**config.mk**
```make
export PLATFORM = asap7
export DESIGN_NAME = asteroid_manager
export DESIGN_NICKNAME = d
export VERILOG_FILES = /design/src/rtl/asteroid_manager.sv
export SDC_FILE = /design/constraint.sdc
export NUM_CORES = 1
export LEC_CHECK = 0
export BUFFER_PORTS_ARGS = -buffer_cell BUFx4_ASAP7_75t_R
export CAP_MARGIN = 20
export CORE_MARGIN = 2
export CORE_UTILIZATION = 55
export CORNER = TC
export CTS_CLUSTER_SIZE = 30
export DETAILED_ROUTE_END_ITERATION = 8
export PLACE_DENSITY_LB_ADDON = 0.2
export SYNTH_ARGS = -nofsm -noshare
export SYNTH_HDL_FRONTEND = slang
export SYNTH_SLANG_ARGS = --single-unit
```
**constraint.sdc**
```tcl
# times in ps, capacitances in fF
create_clock -name clk -period 380 [get_ports clk]
set_input_delay 38 -clock clk [delete_from_list [all_inputs] [get_ports clk]]
set_output_delay 38 -clock clk [all_outputs]
set_load 10 [all_outputs]
```
**src/rtl/asteroid_manager.sv**
```systemverilog
// Asteroid slot manager: spawns waves, retires hit asteroids and splits them
// into two smaller children, broadcasting start parameters to the slot units.
module asteroid_manager #(
  parameter int unsigned NUM_AST = 8,
  parameter int unsigned WIDTH   = 640,
  parameter int unsigned HEIGHT  = 480
) (
  input  logic                       clk,
  input  logic                       resetN,
  input  logic                       game_continue,
  input  logic                       start_level,
  input  logic [3:0]                 level_count,
  input  logic [31:0]                rand_val,
  input  logic                       hit_valid,
  input  logic [$clog2(NUM_AST)-1:0] hit_idx,
  input  logic [$clog2(WIDTH)-1:0]   hit_x,
  input  logic [$clog2(HEIGHT)-1:0]  hit_y,
  output logic                       hit_ready,
  output logic [NUM_AST-1:0]         new_asteroid,
  output logic [NUM_AST-1:0]         asteroid_hit,
  output logic [NUM_AST-1:0][1:0]    ast_type,
  output logic [$clog2(WIDTH)-1:0]   x_init,
  output logic [$clog2(HEIGHT)-1:0]  y_init,
  output logic [9:0]                 phase_n,
  output logic [3:0]                 phase_inc_n,
  output logic [NUM_AST-1:0]         active,
  output logic                       score_valid,
  output logic [1:0]                 score_type,
  output logic                       field_clear,
  output logic                       busy
);

  localparam int unsigned IW = $clog2(NUM_AST);
  localparam int unsigned XW = $clog2(WIDTH);
  localparam int unsigned YW = $clog2(HEIGHT);

  // Asteroid size encoding; SMALL is zero so reset leaves every slot SMALL.
  localparam logic [1:0] AST_SMALL = 2'd0;
  localparam logic [1:0] AST_MED   = 2'd1;
  localparam logic [1:0] AST_LARGE = 2'd2;

  localparam logic [2:0] StIdle   = 3'd0;
  localparam logic [2:0] StSpawn  = 3'd1;
  localparam logic [2:0] StKill   = 3'd2;
  localparam logic [2:0] StSplitA = 3'd3;
  localparam logic [2:0] StSplitB = 3'd4;

  logic [2:0]               state_q, state_d;
  logic [3:0]               spawn_cnt_q, spawn_cnt_d;
  logic [NUM_AST-1:0]       active_q, active_d;
  logic [NUM_AST-1:0][1:0]  ast_type_q, ast_type_d;
  logic [NUM_AST-1:0]       new_ast_q, new_ast_d;
  logic [NUM_AST-1:0]       ast_hit_q, ast_hit_d;
  logic [XW-1:0]            x_init_q, x_init_d;
  logic [YW-1:0]            y_init_q, y_init_d;
  logic [9:0]               phase_q, phase_d;
  logic [3:0]               phase_inc_q, phase_inc_d;
  logic                     score_valid_q, score_valid_d;
  logic [1:0]               score_type_q, score_type_d;
  logic                     field_clear_q, field_clear_d;
  logic                     busy_q, busy_d;
  logic [XW-1:0]            hit_x_q, hit_x_d;
  logic [YW-1:0]            hit_y_q, hit_y_d;
  logic [1:0]               hit_type_q, hit_type_d;
  logic [9:0]               split_phase_q, split_phase_d;

  logic                     free_found;
  logic [IW-1:0]            free_idx;
  logic [NUM_AST-1:0]       free_oh;
  logic [9:0]               rand_x;
  logic [9:0]               spawn_x;
  logic [9:0]               rand_phase;
  logic [3:0]               rand_inc;

  logic                     alloc_req;
  logic [1:0]               alloc_type;
  logic [XW-1:0]            alloc_x;
  logic [YW-1:0]            alloc_y;
  logic [9:0]               alloc_phase;

  logic                     unused_rand;
  assign unused_rand = ^{rand_val[31:26], rand_val[15:14]};

  assign rand_x     = rand_val[25:16];
  assign spawn_x    = (32'(rand_x) >= WIDTH) ? rand_x - 10'(WIDTH) : rand_x;
  assign rand_phase = rand_val[9:0];
  // Odd spin rate so an asteroid never sits still.
  assign rand_inc   = rand_val[13:10] | 4'd1;

  // Handshake ready is a live qualifier of the request inputs, so start_level
  // blocks a same-cycle hit.
  assign hit_ready = (state_q == StIdle) && game_continue && !start_level;

  // Lowest-index free slot.
  always_comb begin
    free_found = 1'b0;
    free_idx   = '0;
    free_oh    = '0;
    for (int i = NUM_AST - 1; i >= 0; i--) begin
      if (!active_q[i]) begin
        free_found = 1'b1;
        free_idx   = IW'(i);
      end
    end
    if (free_found) begin
      free_oh[free_idx] = 1'b1;
    end
  end

  // FSM next state; each transition loads the outputs belonging to the state entered.
  always_comb begin
    state_d       = state_q;
    spawn_cnt_d   = spawn_cnt_q;
    active_d      = active_q;
    ast_type_d    = ast_type_q;
    x_init_d      = x_init_q;
    y_init_d      = y_init_q;
    phase_d       = phase_q;
    phase_inc_d   = phase_inc_q;
    score_type_d  = score_type_q;
    hit_x_d       = hit_x_q;
    hit_y_d       = hit_y_q;
    hit_type_d    = hit_type_q;
    split_phase_d = split_phase_q;
    new_ast_d     = '0;
    ast_hit_d     = '0;
    score_valid_d = 1'b0;
    field_clear_d = 1'b0;
    alloc_req     = 1'b0;
    alloc_type    = AST_LARGE;
    alloc_x       = XW'(spawn_x);
    alloc_y       = '0;
    alloc_phase   = rand_phase;

    if (game_continue) begin
      case (state_q)
        StIdle: begin
          if (start_level) begin
            if (level_count != 4'd0 && free_found) begin
              alloc_req   = 1'b1;
              spawn_cnt_d = level_count - 4'd1;
              state_d     = StSpawn;
            end
          end else if (hit_valid && active_q[hit_idx]) begin
            ast_hit_d[hit_idx] = 1'b1;
            active_d[hit_idx]  = 1'b0;
            score_valid_d      = 1'b1;
            score_type_d       = ast_type_q[hit_idx];
            hit_type_d         = ast_type_q[hit_idx];
            hit_x_d            = hit_x;
            hit_y_d            = hit_y;
            state_d            = StKill;
          end
          // A hit on an empty slot is consumed without effect.
        end
        StSpawn: begin
          if (spawn_cnt_q != 4'd0 && free_found) begin
            alloc_req   = 1'b1;
            spawn_cnt_d = spawn_cnt_q - 4'd1;
          end else begin
            spawn_cnt_d = 4'd0;
            state_d     = StIdle;
          end
        end
        StKill: begin
          if (hit_type_q == AST_SMALL) begin
            field_clear_d = (active_q == '0);
            state_d       = StIdle;
          end else begin
            // The killed slot is already free here, so child A may reuse it.
            alloc_req     = 1'b1;
            alloc_type    = (hit_type_q == AST_LARGE) ? AST_MED : AST_SMALL;
            alloc_x       = hit_x_q;
            alloc_y       = hit_y_q;
            split_phase_d = rand_phase;
            state_d       = StSplitA;
          end
        end
        StSplitA: begin
          // Second child flies off in the opposite direction.
          alloc_req   = 1'b1;
          alloc_type  = (hit_type_q == AST_LARGE) ? AST_MED : AST_SMALL;
          alloc_x     = hit_x_q;
          alloc_y     = hit_y_q;
          alloc_phase = split_phase_q + 10'd512;
          state_d     = StSplitB;
        end
        StSplitB: begin
          state_d = StIdle;
        end
        default: begin
          state_d = StIdle;
        end
      endcase

      if (alloc_req && free_found) begin
        new_ast_d            = free_oh;
        active_d             = active_d | free_oh;
        ast_type_d[free_idx] = alloc_type;
        x_init_d             = alloc_x;
        y_init_d             = alloc_y;
        phase_d              = alloc_phase;
        phase_inc_d          = rand_inc;
      end
    end

    busy_d = (state_d != StIdle);
  end

  // State and output registers.
  always_ff @(posedge clk or negedge resetN) begin
    if (!resetN) begin
      state_q       <= StIdle;
      spawn_cnt_q   <= '0;
      active_q      <= '0;
      ast_type_q    <= '0;
      new_ast_q     <= '0;
      ast_hit_q     <= '0;
      x_init_q      <= '0;
      y_init_q      <= '0;
      phase_q       <= '0;
      phase_inc_q   <= '0;
      score_valid_q <= 1'b0;
      score_type_q  <= AST_SMALL;
      field_clear_q <= 1'b0;
      busy_q        <= 1'b0;
      hit_x_q       <= '0;
      hit_y_q       <= '0;
      hit_type_q    <= AST_SMALL;
      split_phase_q <= '0;
    end else begin
      state_q       <= state_d;
      spawn_cnt_q   <= spawn_cnt_d;
      active_q      <= active_d;
      ast_type_q    <= ast_type_d;
      new_ast_q     <= new_ast_d;
      ast_hit_q     <= ast_hit_d;
      x_init_q      <= x_init_d;
      y_init_q      <= y_init_d;
      phase_q       <= phase_d;
      phase_inc_q   <= phase_inc_d;
      score_valid_q <= score_valid_d;
      score_type_q  <= score_type_d;
      field_clear_q <= field_clear_d;
      busy_q        <= busy_d;
      hit_x_q       <= hit_x_d;
      hit_y_q       <= hit_y_d;
      hit_type_q    <= hit_type_d;
      split_phase_q <= split_phase_d;
    end
  end

  assign new_asteroid = new_ast_q;
  assign asteroid_hit = ast_hit_q;
  assign ast_type     = ast_type_q;
  assign x_init       = x_init_q;
  assign y_init       = y_init_q;
  assign phase_n      = phase_q;
  assign phase_inc_n  = phase_inc_q;
  assign active       = active_q;
  assign score_valid  = score_valid_q;
  assign score_type   = score_type_q;
  assign field_clear  = field_clear_q;
  assign busy         = busy_q;

endmodule

```
**asap7_excerpts/config.mk**
```make
# From asap7/config.mk (excerpt)
# The design's config.mk overrides what is set with ?=.
export DONT_USE_CELLS          = *x1p*_ASAP7* *xp*_ASAP7*
export DONT_USE_CELLS          += SDF* ICG*
export PLACE_DENSITY ?= 0.60
export MIN_ROUTING_LAYER       ?= M2
export MIN_CLK_ROUTING_LAYER   ?= M4
export MAX_ROUTING_LAYER       ?= M7
```
**asap7_excerpts/tech.lef**
```lef
# From asap7/lef/asap7_tech_1x_201209.lef (excerpt)
LAYER M2
  TYPE ROUTING ;
  DIRECTION HORIZONTAL ;
  WIDTH 0.018 ;
  PITCH 0.045 0.036 ;
END M2
LAYER M3
  TYPE ROUTING ;
  DIRECTION VERTICAL ;
  PITCH 0.036 ;
  WIDTH 0.018 ;
END M3
LAYER M4
  TYPE ROUTING ;
  DIRECTION HORIZONTAL ;
  PITCH 0.048 ;
  WIDTH 0.024 ;
END M4
LAYER M5
  TYPE ROUTING ;
  DIRECTION VERTICAL ;
  PITCH 0.048 ;
  WIDTH 0.024 ;
END M5
LAYER M6
  TYPE ROUTING ;
  DIRECTION HORIZONTAL ;
  PITCH 0.064 ;
  WIDTH 0.032 ;
END M6
LAYER M7
  TYPE ROUTING ;
  DIRECTION VERTICAL ;
  PITCH 0.064 ;
  WIDTH 0.032 ;
  TYPE ROUTING ;
  DIRECTION VERTICAL ;
END M7
# From asap7/lef/asap7sc7p5t_28_R_1x_220121a.lef (excerpt)
SITE asap7sc7p5t
  CLASS CORE ;
  SIZE 0.054 BY 0.270 ;
END asap7sc7p5t
```
**asap7_excerpts/setRC.tcl**
```tcl
# From asap7/setRC.tcl (excerpt)
# kohm/um and fF/um, for estimates until the routed wires are extracted.
set_layer_rc -layer M2 -resistance 4.62311E-02 -capacitance 1.84542E-01
set_layer_rc -layer M3 -resistance 3.63251E-02 -capacitance 1.53955E-01
set_layer_rc -layer M4 -resistance 2.03083E-02 -capacitance 1.89434E-01
set_layer_rc -layer M5 -resistance 1.93005E-02 -capacitance 1.71593E-01
set_layer_rc -layer M6 -resistance 1.18619E-02 -capacitance 1.76146E-01
set_layer_rc -layer M7 -resistance 1.25311E-02 -capacitance 1.47030E-01
set_wire_rc -signal -resistance 3.23151E-02 -capacitance 1.73323E-01
set_wire_rc -clock -resistance 5.13971E-02 -capacitance 1.44549E-01
```
**asap7_excerpts/cells.lib**
```liberty
/* Excerpt of the cell library that the flow read, with its values unchanged. Cells: for some kinds
   of gate, the type with the most instances after synthesis. It also covers part of the worst setup
   path after layout. Delay tables are given for some arcs of that path, cut to the rows and columns
   near its slews and loads. Of an arc's conditions, only those that set its delay on the path are
   kept. The other tables are samples, cut to their first index points. Units and nominal
   conditions, the same in each file, are given once. Other cells, attributes and tables are
   omitted. */
/* asap7/lib/NLDM/asap7sc7p5t_AO_RVT_TT_nldm_211120.lib.gz */
library (asap7sc7p5t_AO_RVT_TT_nldm_211120) {
  delay_model : table_lookup;
  capacitive_load_unit (1,ff);
  leakage_power_unit : "1pW";
  time_unit : "1ps";
  voltage_unit : "1V";
  input_threshold_pct_fall : 50;
  input_threshold_pct_rise : 50;
  nom_temperature : 25;
  nom_voltage : 0.7;
  output_threshold_pct_fall : 50;
  output_threshold_pct_rise : 50;
  slew_lower_threshold_pct_fall : 10;
  slew_lower_threshold_pct_rise : 10;
  slew_upper_threshold_pct_fall : 90;
  slew_upper_threshold_pct_rise : 90;
  operating_conditions (PVT_0P7V_25C) {
    process : 1;
    temperature : 25;
    voltage : 0.7;
  }
  lu_table_template (delay_template_7x7_x1) {
    variable_1 : input_net_transition;
    variable_2 : total_output_net_capacitance;
  }
  cell (AO21x1_ASAP7_75t_R) {
    area : 0.08748;
    leakage_power () {
      value : 121.333;
    }
    pin (Y) {
      direction : output;
      function : "(A1 * A2) + (B)";
      max_capacitance : 46.08;
      timing () {
        related_pin : "B";
        timing_sense : positive_unate;
        timing_type : combinational;
        when : "(!A1 * A2)";
        cell_rise (delay_template_7x7_x1) {
          index_1 ("5, 10, 20");
          index_2 ("0.72, 1.44");
          values ( \
            "13.7514, 16.8361", \
            "15.5146, 18.6053", \
            "18.483, 21.5831" \
          );
        }
      }
    }
    pin (A1) {
      direction : input;
      capacitance : 0.556025;
      rise_capacitance : 0.556025;
      fall_capacitance : 0.547479;
    }
    pin (A2) {
      direction : input;
      capacitance : 0.57002;
      rise_capacitance : 0.57002;
      fall_capacitance : 0.56961;
    }
    pin (B) {
      direction : input;
      capacitance : 0.570737;
      rise_capacitance : 0.56451;
      fall_capacitance : 0.570737;
    }
  }
}
/* asap7/lib/NLDM/asap7sc7p5t_INVBUF_RVT_TT_nldm_220122.lib.gz */
library (asap7sc7p5t_INVBUF_RVT_TT_nldm_211120) {
  lu_table_template (delay_template_7x7_x1) {
    variable_1 : input_net_transition;
    variable_2 : total_output_net_capacitance;
  }
  cell (BUFx6f_ASAP7_75t_R) {
    area : 0.1458;
    pin (Y) {
      direction : output;
      function : "A";
      max_capacitance : 184.32;
      timing () {
        related_pin : "A";
        timing_sense : positive_unate;
        timing_type : combinational;
        cell_rise (delay_template_7x7_x1) {
          index_1 ("40, 80");
          index_2 ("23.04, 46.08, 92.16");
          values ( \
            "39.4574, 54.9336, 85.8037", \
            "46.4557, 61.9693, 92.7839" \
          );
        }
      }
    }
    pin (A) {
      direction : input;
      capacitance : 1.20287;
      rise_capacitance : 1.20169;
      fall_capacitance : 1.20287;
    }
  }
  cell (INVx1_ASAP7_75t_R) {
    area : 0.04374;
    leakage_power () {
      value : 51.1588;
    }
    pin (Y) {
      direction : output;
      function : "!A";
      max_capacitance : 46.08;
    }
    pin (A) {
      direction : input;
      capacitance : 0.619928;
      rise_capacitance : 0.619928;
      fall_capacitance : 0.619647;
    }
  }
}
/* asap7/lib/NLDM/asap7sc7p5t_OA_RVT_TT_nldm_211120.lib.gz */
library (asap7sc7p5t_OA_RVT_TT_nldm_211120) {
  cell (OA211x2_ASAP7_75t_R) {
    area : 0.11664;
    leakage_power () {
      value : 158.446;
    }
    pin (Y) {
      direction : output;
      function : "(A1 * B * C) + (A2 * B * C)";
      max_capacitance : 92.16;
    }
    pin (A1) {
      direction : input;
      capacitance : 0.488092;
      rise_capacitance : 0.483123;
      fall_capacitance : 0.488092;
    }
    pin (A2) {
      direction : input;
      capacitance : 0.516908;
      rise_capacitance : 0.516651;
      fall_capacitance : 0.516908;
    }
    pin (B) {
      direction : input;
      capacitance : 0.393812;
      rise_capacitance : 0.393812;
      fall_capacitance : 0.387549;
    }
    pin (C) {
      direction : input;
      capacitance : 0.404454;
      rise_capacitance : 0.404454;
      fall_capacitance : 0.395856;
    }
  }
}
/* asap7/lib/NLDM/asap7sc7p5t_SEQ_RVT_TT_nldm_220123.lib */
library (asap7sc7p5t_SEQ_RVT_TT_nldm_220123) {
  lu_table_template (delay_template_7x7) {
    variable_1 : input_net_transition;
    variable_2 : total_output_net_capacitance;
  }
  power_lut_template (passive_power_template_7x1) {
    variable_1 : input_transition_time;
  }
  cell (DFFASRHQNx1_ASAP7_75t_R) {
    area : 0.37908;
    leakage_power () {
      value : 288.555;
    }
    pin (QN) {
      direction : output;
      function : "IQN";
      max_capacitance : 46.08;
      timing () {
        related_pin : "CLK";
        timing_sense : non_unate;
        timing_type : rising_edge;
        cell_fall (delay_template_7x7) {
          index_1 ("10, 20");
          index_2 ("2.88, 5.76");
          values ( \
            "68.9454, 82.3745", \
            "72.3062, 85.7377" \
          );
        }
      }
    }
    pin (CLK) {
      direction : input;
      capacitance : 0.462899;
      rise_capacitance : 0.462899;
      fall_capacitance : 0.461096;
      internal_power () {
        when : "(!D * !RESETN * !SETN * !QN)";
        rise_power (passive_power_template_7x1) {
          index_1 ("5, 10, 20");
          values ( \
            "0.267014, 0.264108, 0.259228" \
          );
        }
      }
    }
    pin (D) {
      direction : input;
      capacitance : 0.561679;
      rise_capacitance : 0.561679;
      fall_capacitance : 0.558755;
    }
    pin (RESETN) {
      direction : input;
      capacitance : 0.73979;
      rise_capacitance : 0.73979;
      fall_capacitance : 0.737324;
    }
    pin (SETN) {
      direction : input;
      capacitance : 1.07945;
      rise_capacitance : 1.07724;
      fall_capacitance : 1.07945;
    }
    ff (IQN,IQNN) {
      clear : "!SETN";
      clocked_on : "CLK";
      next_state : "!D";
      preset : "!RESETN";
    }
  }
}
/* asap7/lib/NLDM/asap7sc7p5t_SIMPLE_RVT_TT_nldm_211120.lib.gz */
library (asap7sc7p5t_SIMPLE_RVT_TT_nldm_211120) {
  lu_table_template (delay_template_7x7_x1) {
    variable_1 : input_net_transition;
    variable_2 : total_output_net_capacitance;
  }
  cell (AND2x2_ASAP7_75t_R) {
    area : 0.08748;
    pin (Y) {
      direction : output;
      function : "(A * B)";
      max_capacitance : 92.16;
      timing () {
        related_pin : "B";
        timing_sense : positive_unate;
        timing_type : combinational;
        cell_rise (delay_template_7x7_x1) {
          index_1 ("40, 80, 160");
          index_2 ("1.44, 2.88");
          values ( \
            "29.1856, 32.8519", \
            "35.9253, 39.6315", \
            "44.7857, 48.6958" \
          );
        }
      }
    }
    pin (A) {
      direction : input;
      capacitance : 0.483326;
      rise_capacitance : 0.483326;
      fall_capacitance : 0.470103;
    }
    pin (B) {
      direction : input;
      capacitance : 0.526322;
      rise_capacitance : 0.526025;
      fall_capacitance : 0.526322;
    }
  }
  cell (NAND2x1_ASAP7_75t_R) {
    area : 0.08748;
    leakage_power () {
      value : 91.2355;
    }
    pin (Y) {
      direction : output;
      function : "(!A) + (!B)";
      max_capacitance : 46.08;
    }
    pin (A) {
      direction : input;
      capacitance : 0.990183;
      rise_capacitance : 0.990183;
      fall_capacitance : 0.953971;
    }
    pin (B) {
      direction : input;
      capacitance : 0.990331;
      rise_capacitance : 0.988843;
      fall_capacitance : 0.990331;
    }
  }
  cell (NOR2x2_ASAP7_75t_R) {
    area : 0.1458;
    pin (Y) {
      direction : output;
      function : "(!A * !B)";
      max_capacitance : 92.16;
      timing () {
        related_pin : "A";
        timing_sense : negative_unate;
        timing_type : combinational;
        cell_rise (delay_template_7x7_x1) {
          index_1 ("20, 40, 80");
          index_2 ("11.52, 23.04");
          values ( \
            "33.6461, 56.1678", \
            "38.9716, 61.5099", \
            "48.2989, 72.3096" \
          );
        }
      }
    }
    pin (A) {
      direction : input;
      capacitance : 1.93079;
      rise_capacitance : 1.86264;
      fall_capacitance : 1.93079;
    }
    pin (B) {
      direction : input;
      capacitance : 2.05083;
      rise_capacitance : 2.05083;
      fall_capacitance : 2.04352;
    }
  }
}
```
== Word-level counts from Yosys, hierarchy flattened ==
Index checks and enable logic that the tools add are counted.
Word-level totals
  input bits: 63
  output and inout bits: 79
  logic and storage cells: 137
  bits in registers: 114
Cells by class
  bitwise operators: 5
  eq/ne operators: 6
  $add $sub $neg: 4
  muxes and demuxes: 73
  $lt $le $gt $ge: 5
  reductions and logical operators: 20
Operator list (count)
  8-bit two-way mux: 12
  3-bit two-way mux: 13
  10-bit two-way mux: 3
  1-bit two-way mux: 24
  10-bit one-hot mux with 2 select lines: 1
  9-bit one-hot mux with 2 select lines: 1
  16-bit bitwise mux: 1
  4-bit two-way mux: 3
  3-bit one-hot mux with 4 select lines: 1
  10-bit adder, second input constant: 1
  10-bit >= comparator, second input constant: 1
  2-bit two-way mux: 5
  10-bit subtractor, second input constant: 1
  9-bit two-way mux: 1
  8-bit bitwise AND: 1
  1-bit logical AND: 8
  8-bit logical NOT: 1
  3-bit by 4-bit less-than comparator with 1-bit output, second input constant: 2
  8-bit inverter: 1
  8-bit OR: 1
  4-bit one-hot mux with 2 select lines: 1
  4-bit AND reduction: 2
  4-bit nonzero test: 2
  4-bit by 1-bit subtractor with 4-bit output, second input constant: 2
  other kinds (20): 24

== Depth between registers and ports, before layout ==
  word-level depth: 16
  mapped depth: 9
  mapped depth without buffers: 7

== Worst setup path before layout ==
OpenSTA, ideal clock, no wires.
  kind: register to register
  start point: register active_q[3] (netlist: active[3])
  end point: register hit_type_q[0]
  setup time: 8.8 ps
  slack: 32.4 ps
  required time: 371.2 ps
  clock period less this slack: 347.6 ps
  cell stages (with the launch flop): 9
  path buffers: 2
  data arrival time: 338.8 ps
  cell sequence: DFFASRHQNx1 > INVx1 > OA211x2 > OR3x1 > NAND2x2 > INVx2 > BUFx3 > BUFx4f > OA21x2
On the way
  word-level cells in the longest chain between the ends: 4
Ends and longest elaborated chain
  from (decl): RTL line 50  | logic [NUM_AST-1:0] active_q, active_d;
  from (signal assigned): RTL line 234  | active_q <= active_d;
  1-bit binary-select mux with 3-bit select: RTL line 144  | end else if (hit_valid && active_q[hit_idx]) begin
  1-bit two-way mux (not written as such): RTL line 144
  1-bit logical AND: RTL line 144
  4-bit AND reduction (no source line)
  to (signal assigned): RTL line 248  | hit_type_q <= hit_type_d;
  to (decl): RTL line 64  | logic [1:0] hit_type_q, hit_type_d;
Every way passes these cells. The select of a mux whose other input is x is not followed.
A chain may end at the register's enable or synchronous reset.

== Final worst setup path ==
  start point: register active_q[3] (netlist: active[3])
  end point: register phase_inc_q[3] (netlist: phase_inc_n[3])
On the way
  word-level cells in the longest chain between the ends: 11
  elaborated cells on any way between the ends: 13
  classes of those cells: mux (9); reduce/logical (4)
Ends and longest elaborated chain
  1-bit two-way mux (*) (4 in series): RTL line 100  | if (!active_q[i]) begin
  1-bit logical AND: RTL line 139  | if (level_count != 4'd0 && free_found) begin
  1-bit two-way mux: RTL line 139
  1-bit two-way mux: RTL line 138  | if (start_level) begin
  1-bit one-hot mux with 4 select lines: RTL line 136  | case (state_q)
  1-bit two-way mux: RTL line 135  | if (game_continue) begin
  1-bit logical AND (*): RTL line 196  | if (alloc_req && free_found) begin
  2-bit AND reduction (no source line) (*)
  to (signal assigned): RTL line 241  | phase_inc_q <= phase_inc_d;
  to (decl): RTL line 57  | logic [3:0] phase_inc_q, phase_inc_d;
Mark *: on every way between the ends. The rest lies on a longest branch, timed or not. The select of a mux whose other input is x is not followed.

== Cells and area after synthesis, for the excerpt's cell types ==
Cells by type
  DFFASRHQNx1: count 114, total area 43.215 µm²
  INVx1: count 97, total area 4.243 µm²
  NAND2x1: count 44, total area 3.849 µm²
  AO21x1: count 38, total area 3.324 µm²
  OA211x2: count 31, total area 3.616 µm²
  AND2x2: count 11, total area 0.962 µm²
  BUFx6f: count 6, total area 0.875 µm²
  NOR2x2: count 1, total area 0.146 µm²
  other types (30): count 224, total area 22.497 µm²
  all cells: count 566, total area 82.727 µm²

== Cell delays on the worst setup path of the routed design ==
Extracted parasitics: loads include the wires, and delays are computed at the effective capacitance, not at the whole load.
Launch
  kind: register to register
  clock arrival at the launching flip-flop: 81.9 ps
Arcs
  DFFASRHQNx1: arc CLK->QN, edges rise->fall, wire delay to the input 0.0 ps, input transition 13.2 ps, load capacitance 5.68 fF, cell delay 82.6 ps
  OR4x2: arc D->Y, edges fall->fall, wire delay to the input 0.8 ps, input transition 57.8 ps, load capacitance 5.88 fF, cell delay 66.1 ps
  OA21x2: arc A1->Y, edges fall->fall, wire delay to the input 1.1 ps, input transition 34.6 ps, load capacitance 3.60 fF, cell delay 35.7 ps
  AND4x2: arc D->Y, edges fall->fall, wire delay to the input 0.4 ps, input transition 19.6 ps, load capacitance 4.53 fF, cell delay 29.5 ps
  NOR2x2: arc A->Y, edges fall->rise, wire delay to the input 0.5 ps, input transition 20.4 ps, load capacitance 12.25 fF, cell delay 33.7 ps
  BUFx6f: arc A->Y, edges rise->rise, wire delay to the input 1.3 ps, input transition 61.4 ps, load capacitance 25.51 fF, cell delay 40.4 ps
  AND2x2: arc B->Y, edges rise->rise, wire delay to the input 10.3 ps, input transition 56.0 ps, load capacitance 0.93 fF, cell delay 30.6 ps
  AO21x1: arc B->Y, edges rise->rise, wire delay to the input 0.1 ps, input transition 10.9 ps, load capacitance 0.90 fF, cell delay 16.5 ps
At the end point
  data arrival time: 431.6 ps
  required time: 442.1 ps
  slack: 10.5 ps

==> parameters.txt <==
Parameter                              Value

STA
  Max Clock Skew    between 4 and 5 ps
  RSZ-0062 raised after global routing    no
  Timing-limited maximum frequency    approximately 2.7 GHz
  Fin. max-slew vios    0
  Fin. Hold Viols    0
  Final setup violation count    0
  Max-slew headroom    0.424
  Minimum clock period    about 370 ps
  Worst-case hold slack    a little under 5 ps
  Post-Route Setup TNS    0 ps
  Actual slew at the worst max-slew pin    ~180 ps
  Worst setup slack after layout    10.5 ps
  Final clock period utilization by the worst path    0.972

Clocking
  Cts repair resizes    0
  Clock H-tree levels    4
  Reg clk slew, reported paths    13 ps
  # Post-CTS Setup Buffers    0
  Largest buffer count on any clock path    2
  Clock tree from TritonCTS    built
  Clock Sink Count    around 110
  Clock buffer count from CTS    17
  Post-CTS Hold Fix Bufs    52
  Worst skew pair latency    about 82 ps
  Clock root buffer    BUFx4_ASAP7_75t_R

Layout
  Layout overhead on the synthesized area    34.8%
  Final #Nets    between 900 and 1,000
  Share of cells above drive strength 1    0.367
  Antenna diodes    0
  Fraction of the core area covered by cells at the end of the flow    0.769
  Multi-input logic area    ~32 um^2
  Area taken by flip-flops and latches    approximately 43 um^2
  Number of inserted filler cells in the final layout    ~640

Power and ir drop
  Share of total power in combinational logic    0.490
  Switching fraction of total power    0.429
  Worst ir drop on vdd    4.56 mV
  Power density over the cells    roughly 18,000 mW/mm^2
  Clock network power share    0.196
  Internal cell power    1.15 mW
  Net Switching    approximately 860 uW
  Static leakage power    between 80 and 90 nW
  Total Power    roughly 2.0 mW
  Sequential group share of total power    0.314

Setup path
  Critical path endpoint category    register
  Data arrival time of the critical path    432 ps
  Critical path buffers and inverters    1
  Worst setup path category    reg2reg
  Category of the worst setup path launch point    register
  Highest fanout seen on the critical path    23
  Cell-by-cell trace of the critical path    OR4x2 > OA21x2 > AND4x2 > NOR2x2 > BUFx6f > AND2x2 > AO21x1
  Family of cells with the greatest summed delay on the critical path    simple AND/OR/NAND/NOR gates
  Delay contributed by the slowest stage of the critical path    ~83 ps
  Required time of the critical path    between 400 and 500 ps
  Critical Path Slowest Stage Cell    DFFASRHQNx1_ASAP7_75t_R

Global routing
  Most used routing layer in global routing    M3
  Largest net degree at the start of global routing    62
  GRT M3 Usage    0.190
  Number of global-route vias before repair    between 5,000 and 6,000
  Overflow after GRT    0
  First-pass GRT wire length    between 3000 and 4000 um
  Global routing usage on M4    0.0433
  Global Route M2 Usage    0.179
  Overall global routing resource usage    0.0909

Drt
  Final ANT Viol Nets    0
  Initial detailed-routing violation count    about 180
  Router iterations before antenna repair    4
  Wl on M2    between 600 and 700 um
  Via-to-Cell Ratio    around 6.7
  Detailed-routed wire length on M3    1030 um
  Wire length reported by the detailed router    around 2000 um
  M4 routed WL    between 200 and 300 um
  Number of DRC violations after detailed routing    0
  Via count of the routed design    6,479
  Avg WL per Cell    between 2 and 2.5 um

Synthesis
  Number of distinct standard cells referenced by the synthesized netlist    38
  Proportion of synthesized chip area in sequential cells    0.522
  Largest cells by area after synthesis    DFFASRHQNx1_ASAP7_75t_R 52%, INVx1_ASAP7_75t_R 5.1%, NAND2x1_ASAP7_75t_R 4.7%
  Synthesized area    between 80 and 90 um^2
  Share of synthesized flip-flops with an asynchronous set or reset    1.00
  Post-synthesis average cell area    0.146 um^2
  Count of yosys warnings during synthesis    1
  Top_reg_cell synth    DFFASRHQNx1_ASAP7_75t_R
  Post-synthesis register bit count    114
  Yosys top cell by area    DFFASRHQNx1_ASAP7_75t_R
  Post-synthesis instance total    566
  Synth top area share    0.522

Placed design
  Port Buffers    132
  Gpl congestion    roughly 0.56
  DPL Wire Length    approximately 1400 um
  Pre-CTS setup slack    approximately 22 ps

Die
  Placement row count    44
  Height of the die    around 16 um
  Die X-Extent    approximately 16 um
  Placeable core region    approximately 140 um^2
  Die Outline Area    265 um^2
  Initial standard-cell utilization of the core    0.571
  Number of primary I/O pins    142

Run
  Max-cap violations    0

Outcome
  Run status    complete, no violations

Min path
  Class of the tightest hold or removal check    in2async
## registers in the layout, indices dropped and copies added (netlist names), 3 cells and up
signal	count
phase_n	10
active	8
x_init	10
y_init	9
asteroid_hit	8
hit_x_q	10
hit_y_q	9
ast_type	16
spawn_cnt_q	4
new_asteroid	8
state_q	3
split_phase_q	10
phase_inc_n	4
## layout by cell type (no fill, tap or decap), types with 3 or more instances in the layout
cell / instances
INVx2_ASAP7_75t_R: 6
DFFASRHQNx1_ASAP7_75t_R: 114
BUFx3_ASAP7_75t_R: 10
AO21x1_ASAP7_75t_R: 38
INVx1_ASAP7_75t_R: 97
BUFx2_ASAP7_75t_R: 66
OR3x1_ASAP7_75t_R: 22
INVx3_ASAP7_75t_R: 4
TIEHIx1_ASAP7_75t_R: 114
OR4x1_ASAP7_75t_R: 10
AO221x1_ASAP7_75t_R: 3
AND2x2_ASAP7_75t_R: 11
OA21x2_ASAP7_75t_R: 23
AOI21x1_ASAP7_75t_R: 26
BUFx4_ASAP7_75t_R: 133
OR4x2_ASAP7_75t_R: 3
AND3x1_ASAP7_75t_R: 16
NOR2x1_ASAP7_75t_R: 29
OA211x2_ASAP7_75t_R: 31
BUFx10_ASAP7_75t_R: 19
AND4x1_ASAP7_75t_R: 18
NAND2x1_ASAP7_75t_R: 44
BUFx8_ASAP7_75t_R: 5
OAI21x1_ASAP7_75t_R: 21
## power by group through the flow
stage,logic [mW],clock network (mW),registers [mW]
6_report,0.984,0.395,0.631
5_1_grt,1.02,0.410,0.639
4_1_cts,0.982,0.397,0.630
3_5_place_dp,0.969,0,0.637
3_3_place_gp,0.959,0,0.633
2_1_floorplan,0.770,0,0.618
## synthesized netlist by cell type (2+ instances only)
| cell type | number |
|---|---|
| DFFASRHQNx1_ASAP7_75t_R | 114 |
| INVx1_ASAP7_75t_R | 97 |
| NAND2x1_ASAP7_75t_R | 44 |
| AO21x1_ASAP7_75t_R | 38 |
| OA211x2_ASAP7_75t_R | 31 |
| NOR2x1_ASAP7_75t_R | 29 |
| AOI21x1_ASAP7_75t_R | 26 |
| OA21x2_ASAP7_75t_R | 23 |
| OR3x1_ASAP7_75t_R | 22 |
| OAI21x1_ASAP7_75t_R | 21 |
| BUFx2_ASAP7_75t_R | 20 |
| AND4x1_ASAP7_75t_R | 18 |
| AND3x1_ASAP7_75t_R | 16 |
| AND2x2_ASAP7_75t_R | 11 |
| OR4x1_ASAP7_75t_R | 10 |
| BUFx6f_ASAP7_75t_R | 6 |
| INVx2_ASAP7_75t_R | 6 |
| BUFx3_ASAP7_75t_R | 5 |
| AO221x1_ASAP7_75t_R | 3 |
| OR4x2_ASAP7_75t_R | 3 |
| AND5x1_ASAP7_75t_R | 2 |
| AO32x1_ASAP7_75t_R | 2 |
| BUFx4f_ASAP7_75t_R | 2 |
| NAND2x2_ASAP7_75t_R | 2 |
| OR2x2_ASAP7_75t_R | 2 |
## per-layer routing
metal	share of wire	up-vias
M1	-	2371
M2	0.30	3459
M3	0.51	556
M4	0.14	93
M5	0.045	0
M6	0	0
M7	0	-
## metrics by stage
| stage | instance area [um^2] | cells |
|---|---|---|
| after floorplan | 87.7 | 679 |
| after detailed placement | 102 | 878 |
| after global placement | 102 | 878 |
| after CTS | 111 | 959 |
| final | 111 | 971 |
| after global routing | 111 | 971 |
## cell families (layout without fill, tap and decap cells)
logic type / after synthesis / in the layout / synth area share
other: 1 / 114 / 0.000529
buffers and inverters: 138 / 342 / 0.0959
and+or+nand+nor: 165 / 165 / 0.186
xor gates and xnor gates: 1 / 1 / 0.00194
DFF: 114 / 114 / 0.522
AOI/OAI and AO/OA: 147 / 147 / 0.193
## worst register-to-register path, stage by stage (launching register included)
cell and delay [ps]:
DFFASRHQNx1_ASAP7_75t_R 83, OR4x2_ASAP7_75t_R 67, OA21x2_ASAP7_75t_R 37, AND4x2_ASAP7_75t_R 30, NOR2x2_ASAP7_75t_R 34, BUFx6f_ASAP7_75t_R 42
AND2x2_ASAP7_75t_R 41, AO21x1_ASAP7_75t_R 17
## area by class of cell
cell class	instances	share of cell area
multi-input cells	313	0.283
clock buffers	26	0.0430
well taps	88	0.0230
repair buffers	209	0.175
clock inverters	3	0.00196
tie cells	114	0.0447
flip-flops and latches	114	0.388
inverters	104	0.0418
## path summary, 6_finish.rpt
path | start | endpoint | slack [ps] | cells past startpoint
min reg2reg | y_init[7] | y_init[7] | 56 | 1
max | active[3] | phase_inc_n[3] | 10 | 7
max reg2reg | active[3] | phase_inc_n[3] | 10 | 7
min | resetN | x_init[7] | 5 | 3
min in group clk | level_count[3] | spawn_cnt_q[3] | 5 | 3
max in group asynchronous | resetN | ast_type[4] | 276 | 4
Power figures use the tool's default switching activity.
